$ cat config.mk
export PLATFORM = asap7
export DESIGN_NAME = seg7_scan_reader
export DESIGN_NICKNAME = d
export VERILOG_FILES = /design/src/rtl/seg7_scan_reader_pkg.sv /design/src/rtl/seg7_scan_reader_to_bcd.sv /design/src/rtl/seg7_scan_reader.sv
export SDC_FILE = /design/constraint.sdc
export NUM_CORES = 1
export LEC_CHECK = 0
export ABC_CLOCK_PERIOD_IN_PS = 271
export BUFFER_PORTS_ARGS = -buffer_cell BUFx2_ASAP7_75t_R
export CORE_ASPECT_RATIO = 1.4
export CORE_UTILIZATION = 61
export CORNER = BC
export CTS_BUF_LIST = BUFx4_ASAP7_75t_R
export CTS_CLUSTER_DIAMETER = 50
export DETAILED_ROUTE_END_ITERATION = 8
export GPL_TIMING_DRIVEN = 0
export PLACE_DENSITY = 0.88
export SLEW_MARGIN = 40
export SYNTH_ARGS = -nofsm -noshare
export SYNTH_HDL_FRONTEND = slang
export SYNTH_SLANG_ARGS = --single-unit
$ cat constraint.sdc
# times in ps, capacitances in fF
create_clock -name i_clk -period 271 [get_ports i_clk]
set_clock_uncertainty 20 [all_clocks]
set_input_delay 40.65 -clock i_clk [delete_from_list [all_inputs] [get_ports i_clk]]
set_output_delay 40.65 -clock i_clk [all_outputs]
set_load 5 [all_outputs]
$ cat src/rtl/seg7_scan_reader_pkg.sv
// Shared constants for the 7-segment scan reader: segment patterns for the
// digits 0-9 and blank, the blank BCD code, the decimal-point mask and FSM
// state encodings. The forward BCD-to-segment path uses the same patterns.
package seg7_scan_reader_pkg;

    // Segment patterns, bit order {g,f,e,d,c,b,a}, active-high
    localparam logic [6:0] SEG_0     = 7'h3F;
    localparam logic [6:0] SEG_1     = 7'h06;
    localparam logic [6:0] SEG_2     = 7'h5B;
    localparam logic [6:0] SEG_3     = 7'h4F;
    localparam logic [6:0] SEG_4     = 7'h66;
    localparam logic [6:0] SEG_5     = 7'h6D;
    localparam logic [6:0] SEG_6     = 7'h7D;
    localparam logic [6:0] SEG_7     = 7'h07;
    localparam logic [6:0] SEG_8     = 7'h7F;
    localparam logic [6:0] SEG_9     = 7'h6F;
    localparam logic [6:0] SEG_BLANK = 7'h00;

    // BCD code reported for a blanked (all segments off) digit
    localparam logic [3:0] BCD_BLANK = 4'hF;

    // Position of the decimal point on the 8-bit segment bus
    localparam logic [7:0] SEG_DP_MASK = 8'h80;

    // Frame assembly FSM states
    localparam logic [1:0] ST_HUNT = 2'd0;
    localparam logic [1:0] ST_SCAN = 2'd1;
    localparam logic [1:0] ST_DONE = 2'd2;

endpackage

$ cat src/rtl/seg7_scan_reader_to_bcd.sv
// Combinational inverse of the BCD-to-segment decoder. Recognised digit
// patterns map to 0-9, an all-off pattern maps to the blank code, and any
// other pattern is flagged as illegal.
module seg7_scan_reader_to_bcd
    import seg7_scan_reader_pkg::*;
(
    input  logic [6:0] pattern,
    output logic [3:0] bcd,
    output logic       illegal
);

    // Pattern lookup; anything not in the table is illegal
    always_comb begin
        bcd     = 4'h0;
        illegal = 1'b0;
        case (pattern)
            SEG_0:     bcd = 4'd0;
            SEG_1:     bcd = 4'd1;
            SEG_2:     bcd = 4'd2;
            SEG_3:     bcd = 4'd3;
            SEG_4:     bcd = 4'd4;
            SEG_5:     bcd = 4'd5;
            SEG_6:     bcd = 4'd6;
            SEG_7:     bcd = 4'd7;
            SEG_8:     bcd = 4'd8;
            SEG_9:     bcd = 4'd9;
            SEG_BLANK: bcd = BCD_BLANK;
            default:   illegal = 1'b1;
        endcase
    end

endmodule

$ cat src/rtl/seg7_scan_reader.sv
// Multiplexed 7-segment bus reader. Registers the segment and digit-select
// lines, waits for STABLE_CYCLES identical samples, decodes each stable digit
// once and assembles complete frames in scan order. A frame is published only
// when every digit arrived in order with a legal pattern.
// Build option: define SEG7_SCAN_READER_DP_EN to capture the decimal points;
// otherwise the dp line is ignored and o_dp stays 0.
module seg7_scan_reader
    import seg7_scan_reader_pkg::*;
#(
    parameter int NUM_DIGITS    = 6,
    parameter int STABLE_CYCLES = 4
) (
    input  logic                    i_clk,
    input  logic                    i_rst_n,
    input  logic [7:0]              i_seg,
    input  logic [NUM_DIGITS-1:0]   i_dig_sel,
    output logic [4*NUM_DIGITS-1:0] o_bcd,
    output logic [NUM_DIGITS-1:0]   o_dp,
    output logic                    o_frame_valid,
    output logic                    o_seq_err
);

    localparam int CNT_W = $clog2(STABLE_CYCLES);
    localparam int IDX_W = $clog2(NUM_DIGITS);
    localparam logic [CNT_W-1:0] CNT_MAX  = CNT_W'(STABLE_CYCLES - 1);
    localparam logic [IDX_W-1:0] IDX_LAST = IDX_W'(NUM_DIGITS - 1);

    logic [7:0]                   seg_in;
    logic [7:0]                   seg_q;
    logic [NUM_DIGITS-1:0]        sel_q;
    logic [CNT_W-1:0]             cnt;
    logic                         captured;
    logic                         sel_one_hot;
    logic                         capture;
    logic [IDX_W-1:0]             cap_idx;
    logic [3:0]                   dec_bcd;
    logic                         dec_ill;
    logic [1:0]                   state;
    logic [IDX_W-1:0]             idx;
    logic [NUM_DIGITS-1:0][3:0]   bcd_sh;
    logic [NUM_DIGITS-1:0]        dp_sh;
    logic [NUM_DIGITS-1:0]        ill_sh;

    // With dp disabled the dp line is masked off before the input register so
    // it can neither disturb stability nor reach the shadow registers.
`ifdef SEG7_SCAN_READER_DP_EN
    assign seg_in = i_seg;
`else
    assign seg_in = i_seg & ~SEG_DP_MASK;
`endif

    assign sel_one_hot = (sel_q != '0) && ((sel_q & (sel_q - NUM_DIGITS'(1))) == '0);
    assign capture     = (cnt == CNT_MAX) && sel_one_hot && !captured;

    // Binary index of the (one-hot) selected digit
    always_comb begin
        cap_idx = '0;
        for (int k = 0; k < NUM_DIGITS; k++) begin
            if (sel_q[k]) begin
                cap_idx = IDX_W'(k);
            end
        end
    end

    seg7_scan_reader_to_bcd u_to_bcd (
        .pattern (seg_q[6:0]),
        .bcd     (dec_bcd),
        .illegal (dec_ill)
    );

    // Input register, stability counter and one-capture-per-stable-period flag
    always_ff @(posedge i_clk) begin
        if (!i_rst_n) begin
            seg_q    <= '0;
            sel_q    <= '0;
            cnt      <= '0;
            captured <= 1'b0;
        end else begin
            seg_q <= seg_in;
            sel_q <= i_dig_sel;
            if ({seg_in, i_dig_sel} != {seg_q, sel_q}) begin
                cnt      <= '0;
                captured <= 1'b0;
            end else begin
                if (cnt != CNT_MAX) begin
                    cnt <= cnt + CNT_W'(1);
                end
                if (capture) begin
                    captured <= 1'b1;
                end
            end
        end
    end

    // Frame assembly FSM with shadow registers and published outputs
    always_ff @(posedge i_clk) begin
        if (!i_rst_n) begin
            state         <= ST_HUNT;
            idx           <= '0;
            bcd_sh        <= '0;
            dp_sh         <= '0;
            ill_sh        <= '0;
            o_bcd         <= '0;
            o_dp          <= '0;
            o_frame_valid <= 1'b0;
            o_seq_err     <= 1'b0;
        end else begin
            o_frame_valid <= 1'b0;
            o_seq_err     <= 1'b0;
            case (state)
                ST_HUNT: begin
                    if (capture && cap_idx == '0) begin
                        bcd_sh[0] <= dec_bcd;
                        dp_sh[0]  <= seg_q[7];
                        ill_sh    <= NUM_DIGITS'(dec_ill);
                        idx       <= IDX_W'(1);
                        state     <= ST_SCAN;
                    end
                end
                ST_SCAN: begin
                    if (capture) begin
                        if (cap_idx == idx) begin
                            bcd_sh[cap_idx] <= dec_bcd;
                            dp_sh[cap_idx]  <= seg_q[7];
                            ill_sh[cap_idx] <= dec_ill;
                            if (idx == IDX_LAST) begin
                                state <= ST_DONE;
                            end else begin
                                idx <= idx + IDX_W'(1);
                            end
                        end else if (cap_idx == '0) begin
                            bcd_sh[0] <= dec_bcd;
                            dp_sh[0]  <= seg_q[7];
                            ill_sh    <= NUM_DIGITS'(dec_ill);
                            idx       <= IDX_W'(1);
                            o_seq_err <= 1'b1;
                        end else if (cap_idx == idx - IDX_W'(1)) begin
                            bcd_sh[cap_idx] <= dec_bcd;
                            dp_sh[cap_idx]  <= seg_q[7];
                            ill_sh[cap_idx] <= dec_ill;
                        end else begin
                            o_seq_err <= 1'b1;
                            state     <= ST_HUNT;
                        end
                    end
                end
                ST_DONE: begin
                    if (ill_sh != '0) begin
                        o_seq_err <= 1'b1;
                    end else begin
                        o_bcd         <= bcd_sh;
                        o_dp          <= dp_sh;
                        o_frame_valid <= 1'b1;
                    end
                    state <= ST_HUNT;
                end
                default: begin
                    state <= ST_HUNT;
                end
            endcase
        end
    end

endmodule

==> run summary, run 1 <==
Initial core utilization -> 63.3%
Placed wire-length estimate -> 808 microns
Ys flop type -> DFFHQNx1
Clock Latency Late Sink -> 49 ps
Global-route wire length before repair -> 1820 microns
Critical path's slowest cell -> DFFHQNx2
Initial DRC Count -> 80
CP max FO -> 10
Die Span Y -> 14.0 microns
Worst path required time -> 291 ps
Slew Viols, Final -> 0
CP arrival -> 284 ps
CP delay by family, top -> simple AND/OR/NAND/NOR gates
Vias in the first global route -> 4,125
Final worst path period share -> 97.3%
Min Tclk post-route -> 264 ps
DRT antenna net count -> 0
Boundary pin count -> 48
Pwr/cell area -> 12,200 mW/mm^2
Max-cap violations -> 0
Syn_nets -> 508
Register area -> 26.0 sq um
Synthesized instance count -> 492
Crit-path max cell delay -> 48 ps
FP Rows -> 43
Routed vias -> 4,363
Yosys warnings -> 1
Leakage -> 47.8 nW
Status -> finished clean
Worst Setup Start Kind -> flop
Initial DRT Pass Iterations -> 4
Synthesized area per cell -> 0.127 sq um
Crit end category -> flop
Buffers & Inverters on Critical Path -> 3
Drt total wl -> 1100 microns
Clock Tree Buf Depth -> 2
Die W -> 10.5 microns
Final Instance Count excl. Fillers -> 667
CP cell instances -> BUFx6f > OA222x2 > AND5x2 > NAND2x2 > BUFx6f > OR3x1 > AO21x1 > BUFx3 > NAND2x1 > OA211x2
Synth top area cells -> DFFHQNx1, OA211x2, NAND2x1
Hold crit path type -> primary input to flop
Synthesized cell area -> 62.3 sq um
Global Route Usage Sum -> 9.46%
Total die area -> 147 sq um
M2 Routed Length -> 383 microns
DR WL M4 -> 84 microns
Synth-to-layout area growth -> 15.6%
Clk root buf -> BUFx4
Asr flop ratio synth -> 0%
Core area -> 98.4 sq um
GP Congestion -> 0.550
Drt drc -> 0
PortBufs -> 46
Distinct cells, synth -> 36
H-tree levels -> 3
Clk slew on worst S/H paths -> 22 ps
Worst VDD drop -> 4.89 mV
Placement Cell Area -> 68.1 sq um
CP dominant cell by count -> BUFx6f
Avg WL per Cell -> 1.66 microns
Sequential area share after synthesis -> 41.7%
Fillcell total -> 507
Detail Route M3 WL -> 608 microns
Synth top area share -> 41.7%
Fraction of final layout cells sized beyond drive strength 1 -> 41.0%
Final #Nets -> 592
Final setup fails -> 0
Actual slew at the worst max-slew pin -> 49.3 ps
RSZ-0062 raised after global routing -> no
Rel. slew slack -> 84.6%
Design Area, Final -> 72.0 sq um
Fmax -> 3790 MHz
Clk sinks -> 89
Overflow after GRT -> 0
ANT cells -> 0
CP Class -> flop to flop
Hold Fails Final Rpt -> 0
Setup TNS -> 0 ps
Hold WS -> 7.03 ps
Vias per cell -> 6.54
Placed cell count -> 624
Multi-input logic area -> 29.7 sq um
Clock tree from TritonCTS -> built
#FFs+latches synth -> 89
Area leader, netlist -> DFFHQNx1
TritonCTS buffer count -> 9
Largest net degree at the start of global routing -> 17
## power breakdown
| group | switching (mW) | leakage, nW | internal, mW | total [mW] |
|---|---|---|---|---|
| Clock | 0.191 | 1.19 | 0.0989 | 0.289 |
| Combinational | 0.0449 | 32.0 | 0.0452 | 0.0901 |
| Sequential | 0.00400 | 14.7 | 0.493 | 0.497 |
| Total | 0.239 | 47.8 | 0.638 | 0.877 |
## final cells by class
class / count / area share [%]
well taps: 86 / 3.48
clock inverters: 7 / 1.21
flip-flops and latches: 89 / 36.1
clock buffers: 9 / 1.28
repair buffers: 73 / 7.49
inverters: 85 / 5.16
multi-input cells: 283 / 41.2
plain buffers: 35 / 4.13
## final timing paths
path,start,end,slack (ps),cells after the start
setup / recovery,sel_q[5],bcd_sh[17],7,10
hold / removal,i_seg[5],seg_q[5],7,4
setup reg to reg,sel_q[5],bcd_sh[17],7,10
hold reg to reg,captured,captured,18,1
## layout by cell type (no fill, tap or decap), types with 4 or more instances in the layout
cell	netlist	layout
OR3x1	11	11
OR4x1	8	8
DFFHQNx1	89	88
AO32x1	6	6
OA211x2	57	57
AND3x1	18	18
AO21x1	20	19
BUFx3	9	9
INVx1	85	85
NOR2x1	10	10
AND2x2	24	24
AND4x1	6	6
OR5x1	4	4
NAND2x1	70	70
BUFx4	0	9
AOI21x1	5	5
XNOR2x2	13	13
BUFx6f	4	5
BUFx2	22	94
OA21x2	10	10
## metal layers
metal | GRT usage, % | share of wire, %
M2 | 18.8 | 35
M3 | 21.1 | 55
M4 | 2.84 | 7.6
M5 | 2.89 | 2.5
M6 | 0 | 0
M7 | 0 | 0
## through the flow
stage	worst slack [ps]	total power, mW	util [%]
floorplan	18.1	0.583	-
global placement	5.87	0.596	69.2
detailed placement	2.63	0.598	69.2
CTS	4.24	0.877	73.0
global route	2.51	0.896	73.2
finish	7.43	0.877	73.2
## Yosys cell counts, types with 2 or more instances
cell type / number
AND2x2: 24
AND3x1: 18
AND4x1: 6
AO21x1: 20
AO221x1: 2
AO22x1: 2
AO32x1: 6
AOI21x1: 5
BUFx2: 22
BUFx3: 9
BUFx6f: 4
DFFHQNx1: 89
INVx1: 85
NAND2x1: 70
NOR2x1: 10
NOR3x1: 2
OA211x2: 57
OA21x2: 10
OAI21x1: 2
OR3x1: 11
OR4x1: 8
OR5x1: 4
XNOR2x2: 13
## cells by family after synthesis
kind of cell              synth area share [%]
AOI/OAI and AO/OA                         20.7
buffers and inverters                     10.7
DFF                                       41.7
xor gates and xnor gates                  3.35
and+or+nand+nor                           23.5
## state kept, by name (all words and copies together) (netlist names)
| register | cells |
|---|---|
| o_bcd | 24 |
| seg_q | 7 |
| o_frame_valid | 1 |
| idx | 3 |
| dp_sh | 6 |
| ill_sh | 6 |
| captured | 1 |
| bcd_sh | 24 |
| cnt | 2 |
| o_dp | 6 |
| o_seq_err | 1 |
| sel_q | 6 |
| state | 2 |
## what timing repair did
action | 4_1_cts | 5_1_grt
resized for setup | 0 | 2
hold endpoints to repair | 13 | 0
hold buffers | 26 | 0
setup buffers | 0 | 1
endpoints found under the setup margin | 0 | 20
## worst reg2reg max path, delay by kind of cell, from the launching register on
kind | cells | stage delay [ps]
DFF | 1 | 48
AOI/OAI and AO/OA | 3 | 63
and+or+nand+nor | 4 | 74
buffers and inverters | 3 | 51
Note: power is estimated with default switching activity, not from simulation.
==> inputs of run 2 (changes only) <==
--- a/config.mk
+++ b/config.mk
@@ -5,10 +5,11 @@
 export SDC_FILE = /design/constraint.sdc
 export NUM_CORES = 1
 export LEC_CHECK = 0
+export ABC_AREA = 1
 export ABC_CLOCK_PERIOD_IN_PS = 271
 export BUFFER_PORTS_ARGS = -buffer_cell BUFx2_ASAP7_75t_R
 export CORE_ASPECT_RATIO = 1.4
-export CORE_UTILIZATION = 61
+export CORE_UTILIZATION = 62
 export CORNER = BC
 export CTS_BUF_LIST = BUFx4_ASAP7_75t_R
 export CTS_CLUSTER_DIAMETER = 50
--- a/constraint.sdc
+++ b/constraint.sdc
@@ -3,4 +3,4 @@
 set_clock_uncertainty 20 [all_clocks]
 set_input_delay 40.65 -clock i_clk [delete_from_list [all_inputs] [get_ports i_clk]]
 set_output_delay 40.65 -clock i_clk [all_outputs]
-set_load 5 [all_outputs]
+set_load 10 [all_outputs]
==> run 2 against run 1 <==
- clock power is essentially flat
- synthesized cell count grew 13%
- count of clock-buffer cells in the layout is the same
- non-clock buffer count grew 2
- routed wire length grew 7.5%
- global-route usage is essentially flat
- setup slack gained 1.8 ps
- maximum frequency grew 0.71%
==> run summary, run 2 <==
Distinct cells, synth -> 37 (+2.8%)
Final Instance Count excl. Fillers -> 739 (+11%)
ANT cells -> 0 (unchanged)
CP cell instances -> BUFx6f > NAND2x2 > INVx4 > AND3x1 > XOR2x2 > NOR2x2 > NAND2x2 > AOI21x1 > BUFx6f > BUFx12f > NAND3x1 > AOI21x1
CP max FO -> 10 (unchanged)
Syn_nets -> 571 (+12%)
Area leader, netlist -> DFFHQNx1
Total die area -> 162 sq um (+10%)
Initial DRC Count -> 74 (-7.5%)
Flop pwr share -> 55.1% (-1.6 points)
Most instantiated library cell after synthesis -> INVx1
Die W -> 11.1 microns (+4.9%)
Sw Ratio -> 29.3% (+2.0 points)
GP Congestion -> 0.543 (-1.2%)
#FFs+latches synth -> 89 (unchanged)
Pwr/cell area -> 11,100 mW/mm^2 (-9.1%)
Min Tclk post-route -> 262 ps (-1.85 ps)
Overflow after GRT -> 0 (unchanged)
Most common cell after layout, fill and taps aside -> INVx1
H-tree levels -> 3 (unchanged)
Final worst path period share -> 96.6% (-0.68 points)
Slew Viols, Final -> 0 (unchanged)
Worst Setup Start Kind -> flop
Worst path required time -> 288 ps (-4 ps)
Leakage -> 52.3 nW (+9.4%)
Setup TNS -> 0 ps (unchanged)
Design Area, Final -> 81.5 sq um (+13%)
Hold depth -> 3 (-1)
Drt drc -> 0 (unchanged)
Buffers & Inverters on Critical Path -> 4 (+1)
Hold path endpoint -> state[1]
Largest net degree at the start of global routing -> 17 (unchanged)
Worst VDD drop -> 3.54 mV (-28%)
Hold Path Origin -> i_rst_n
Core area -> 112 sq um (+14%)
Hold WS -> 4.62 ps (-2.41 ps)
Final #Nets -> 658 (+11%)
Asr flop ratio synth -> 0% (unchanged)
Synth cell count leaders -> INVx1, DFFHQNx1, NAND2x1
Clk root buf -> BUFx4
Pre-CTS setup slack -> 6.19 ps (+3.56 ps)
Hold crit path type -> primary input to flop
Finished Core Util -> 72.8% (-0.39 points)
Drt total wl -> 1190 microns (+7.5%)
Routed vias -> 4,571 (+4.8%)
Initial DRT Pass Iterations -> 3 (-1)
CP delay by family, top -> simple AND/OR/NAND/NOR gates
Yosys warnings -> 1 (unchanged)
Crit-path max cell delay -> 42 ps (-6 ps)
Vias per cell -> 6.19 (-5.4%)
Hold Fails Final Rpt -> 0 (unchanged)
Ys flop type -> DFFHQNx1
CP Class -> flop to flop
Fraction of final layout cells sized beyond drive strength 1 -> 33.7% (-7.3 points)
Placed cell count -> 692 (+11%)
Initial core utilization -> 63.6% (+0.30 points)
PortBufs -> 45 (-2.2%)
Clk slew on worst S/H paths -> 22 ps (about the same)
Die Span Y -> 14.7 microns (+5.2%)
Clock tree from TritonCTS -> built
Most frequent cells in the layout -> INVx1, BUFx2, DFFHQNx1
Synth top area share -> 36.4% (-5.2 points)
Clock Tree Buf Depth -> 2 (unchanged)
Worst reg2reg path startpoint -> sel_q[3]
Worst R2R End -> bcd_sh[14]
Avg WL per Cell -> 1.61 microns (-3.0%)
Biggest regs -> bcd_sh: 24 flops, o_bcd: 24 flops, seg_q: 7 flops
Synthesized instance count -> 555 (+13%)
Cell count of the worst reg-to-reg path -> 12 (+2)
DRT antenna net count -> 0 (unchanged)
Critical path's slowest cell -> DFFHQNx1
Rel. slew slack -> 79.3% (-5.3 points)
Clk sinks -> 89 (unchanged)
Placement Cell Area -> 77.2 sq um (+13%)
Comb power frac -> 12.9% (+2.6 points)
Synth-to-layout area growth -> 14.5%
CP arrival -> 279 ps (-5 ps)
Final setup fails -> 0 (unchanged)
Global-route wire length before repair -> 2020 microns (+11%)
Vias in the first global route -> 4,569 (+11%)
Synthesized area per cell -> 0.128 sq um (+1.3%)
Boundary pin count -> 48 (unchanged)
Post-route setup slack -> 9.28 ps (+1.85 ps)
Tot Pwr -> 0.903 mW (+2.9%)
Actual slew at the worst max-slew pin -> 66.3 ps (+16.9 ps)
Int Power -> 0.638 mW (+0.11%)
Switching pwr -> 0.264 mW (+10%)
Clock Latency Late Sink -> 49 ps (about the same)
RSZ-0062 raised after global routing -> no
Reg2Reg Setup Slack -> 9 ps (+2 ps)
TritonCTS buffer count -> 9 (unchanged)
Synthesized cell area -> 71.2 sq um (+14%)
FP Rows -> 46 (+7.0%)
Fmax -> 3820 MHz (+0.71%)
Sequential area share after synthesis -> 36.4% (-5.2 points)
Status -> finished clean
Placed wire-length estimate -> 949 microns (+18%)
Synth top area cells -> DFFHQNx1, NAND2x1, AOI21x1
Crit end category -> flop
Clock power frac -> 32.0% (-1.0 points)
Global Route Usage Sum -> 9.50% (+0.043 points)
Max-cap violations -> 0 (unchanged)
## run 2: cell count changes after synthesis, sizes merged, moves of 16 or more
cell,before,now
OA211,57,30
NOR2,10,34
OAI21,2,43
NAND3,1,27
AOI21,5,45
AO21,20,4
INV,85,104
## run 2: kinds of logic after synthesis
logic type	after synthesis	synth area share (%)
buffers and inverters	138	11.4
AND/OR/NAND/NOR	175	26.0
XOR/XNOR	10	2.27
AO/OA/AOI/OAI	143	23.9
flip-flops	89	36.4
## run 2: worst max-delay path by stage
| stage | start | end | cells after the start |
|---|---|---|---|
| finish | sel_q[3] | bcd_sh[14] | 12 |
| global route | sel_q[5] | bcd_sh[9] | 12 |
| CTS | sel_q[5] | bcd_sh[14] | 12 |
| detailed placement | sel_q[5] | ill_sh[1] | 12 |
| global placement | sel_q[5] | idx[2] | 11 |
| floorplan | sel_q[5] | idx[0] | 11 |
## run 2: cell type report
cell class / instances / area, sq um
flip-flops and latches: 89 / 26.0
repair buffers: 76 / 5.61
clock inverters: 7 / 1.06
well taps: 92 / 2.68
clock buffers: 9 / 0.919
multi-input cells: 328 / 37.1
plain buffers: 34 / 3.43
inverters: 104 / 4.68
fillers: 574 / 30.5
## run 2: tightest hold or removal path, stage by stage
cell    delay, ps
BUFx2          16
AND2x2         16
AND2x2         13
## run 2: power groups by stage
stage / clock network, mW / logic [mW] / registers (mW)
2_1_floorplan: 0 / 0.0893 / 0.517
6_report: 0.288 / 0.117 / 0.498
3_5_place_dp: 0 / 0.105 / 0.517
3_3_place_gp: 0 / 0.103 / 0.517
4_1_cts: 0.288 / 0.113 / 0.497
5_1_grt: 0.303 / 0.121 / 0.498
## run 2: timing repair
| action | in CTS | in global routing |
|---|---|---|
| setup endpoints to repair | 0 | 21 |
| hold buffers | 26 | 0 |
| hold endpoints to repair | 13 | 0 |
| gates resized for setup | 0 | 1 |
| setup buffers | 0 | 5 |
## run 2: layer usage
layer	vias up	share of wire, %	GRT usage (%)	wire [microns]
M3	149	58	23.0	689
M2	2454	34	17.5	402
M5	0	1.9	2.15	22
M6	0	0	0	0
M4	23	6.1	2.73	72
M1	1945	-	-	-
M7	-	0	0	0
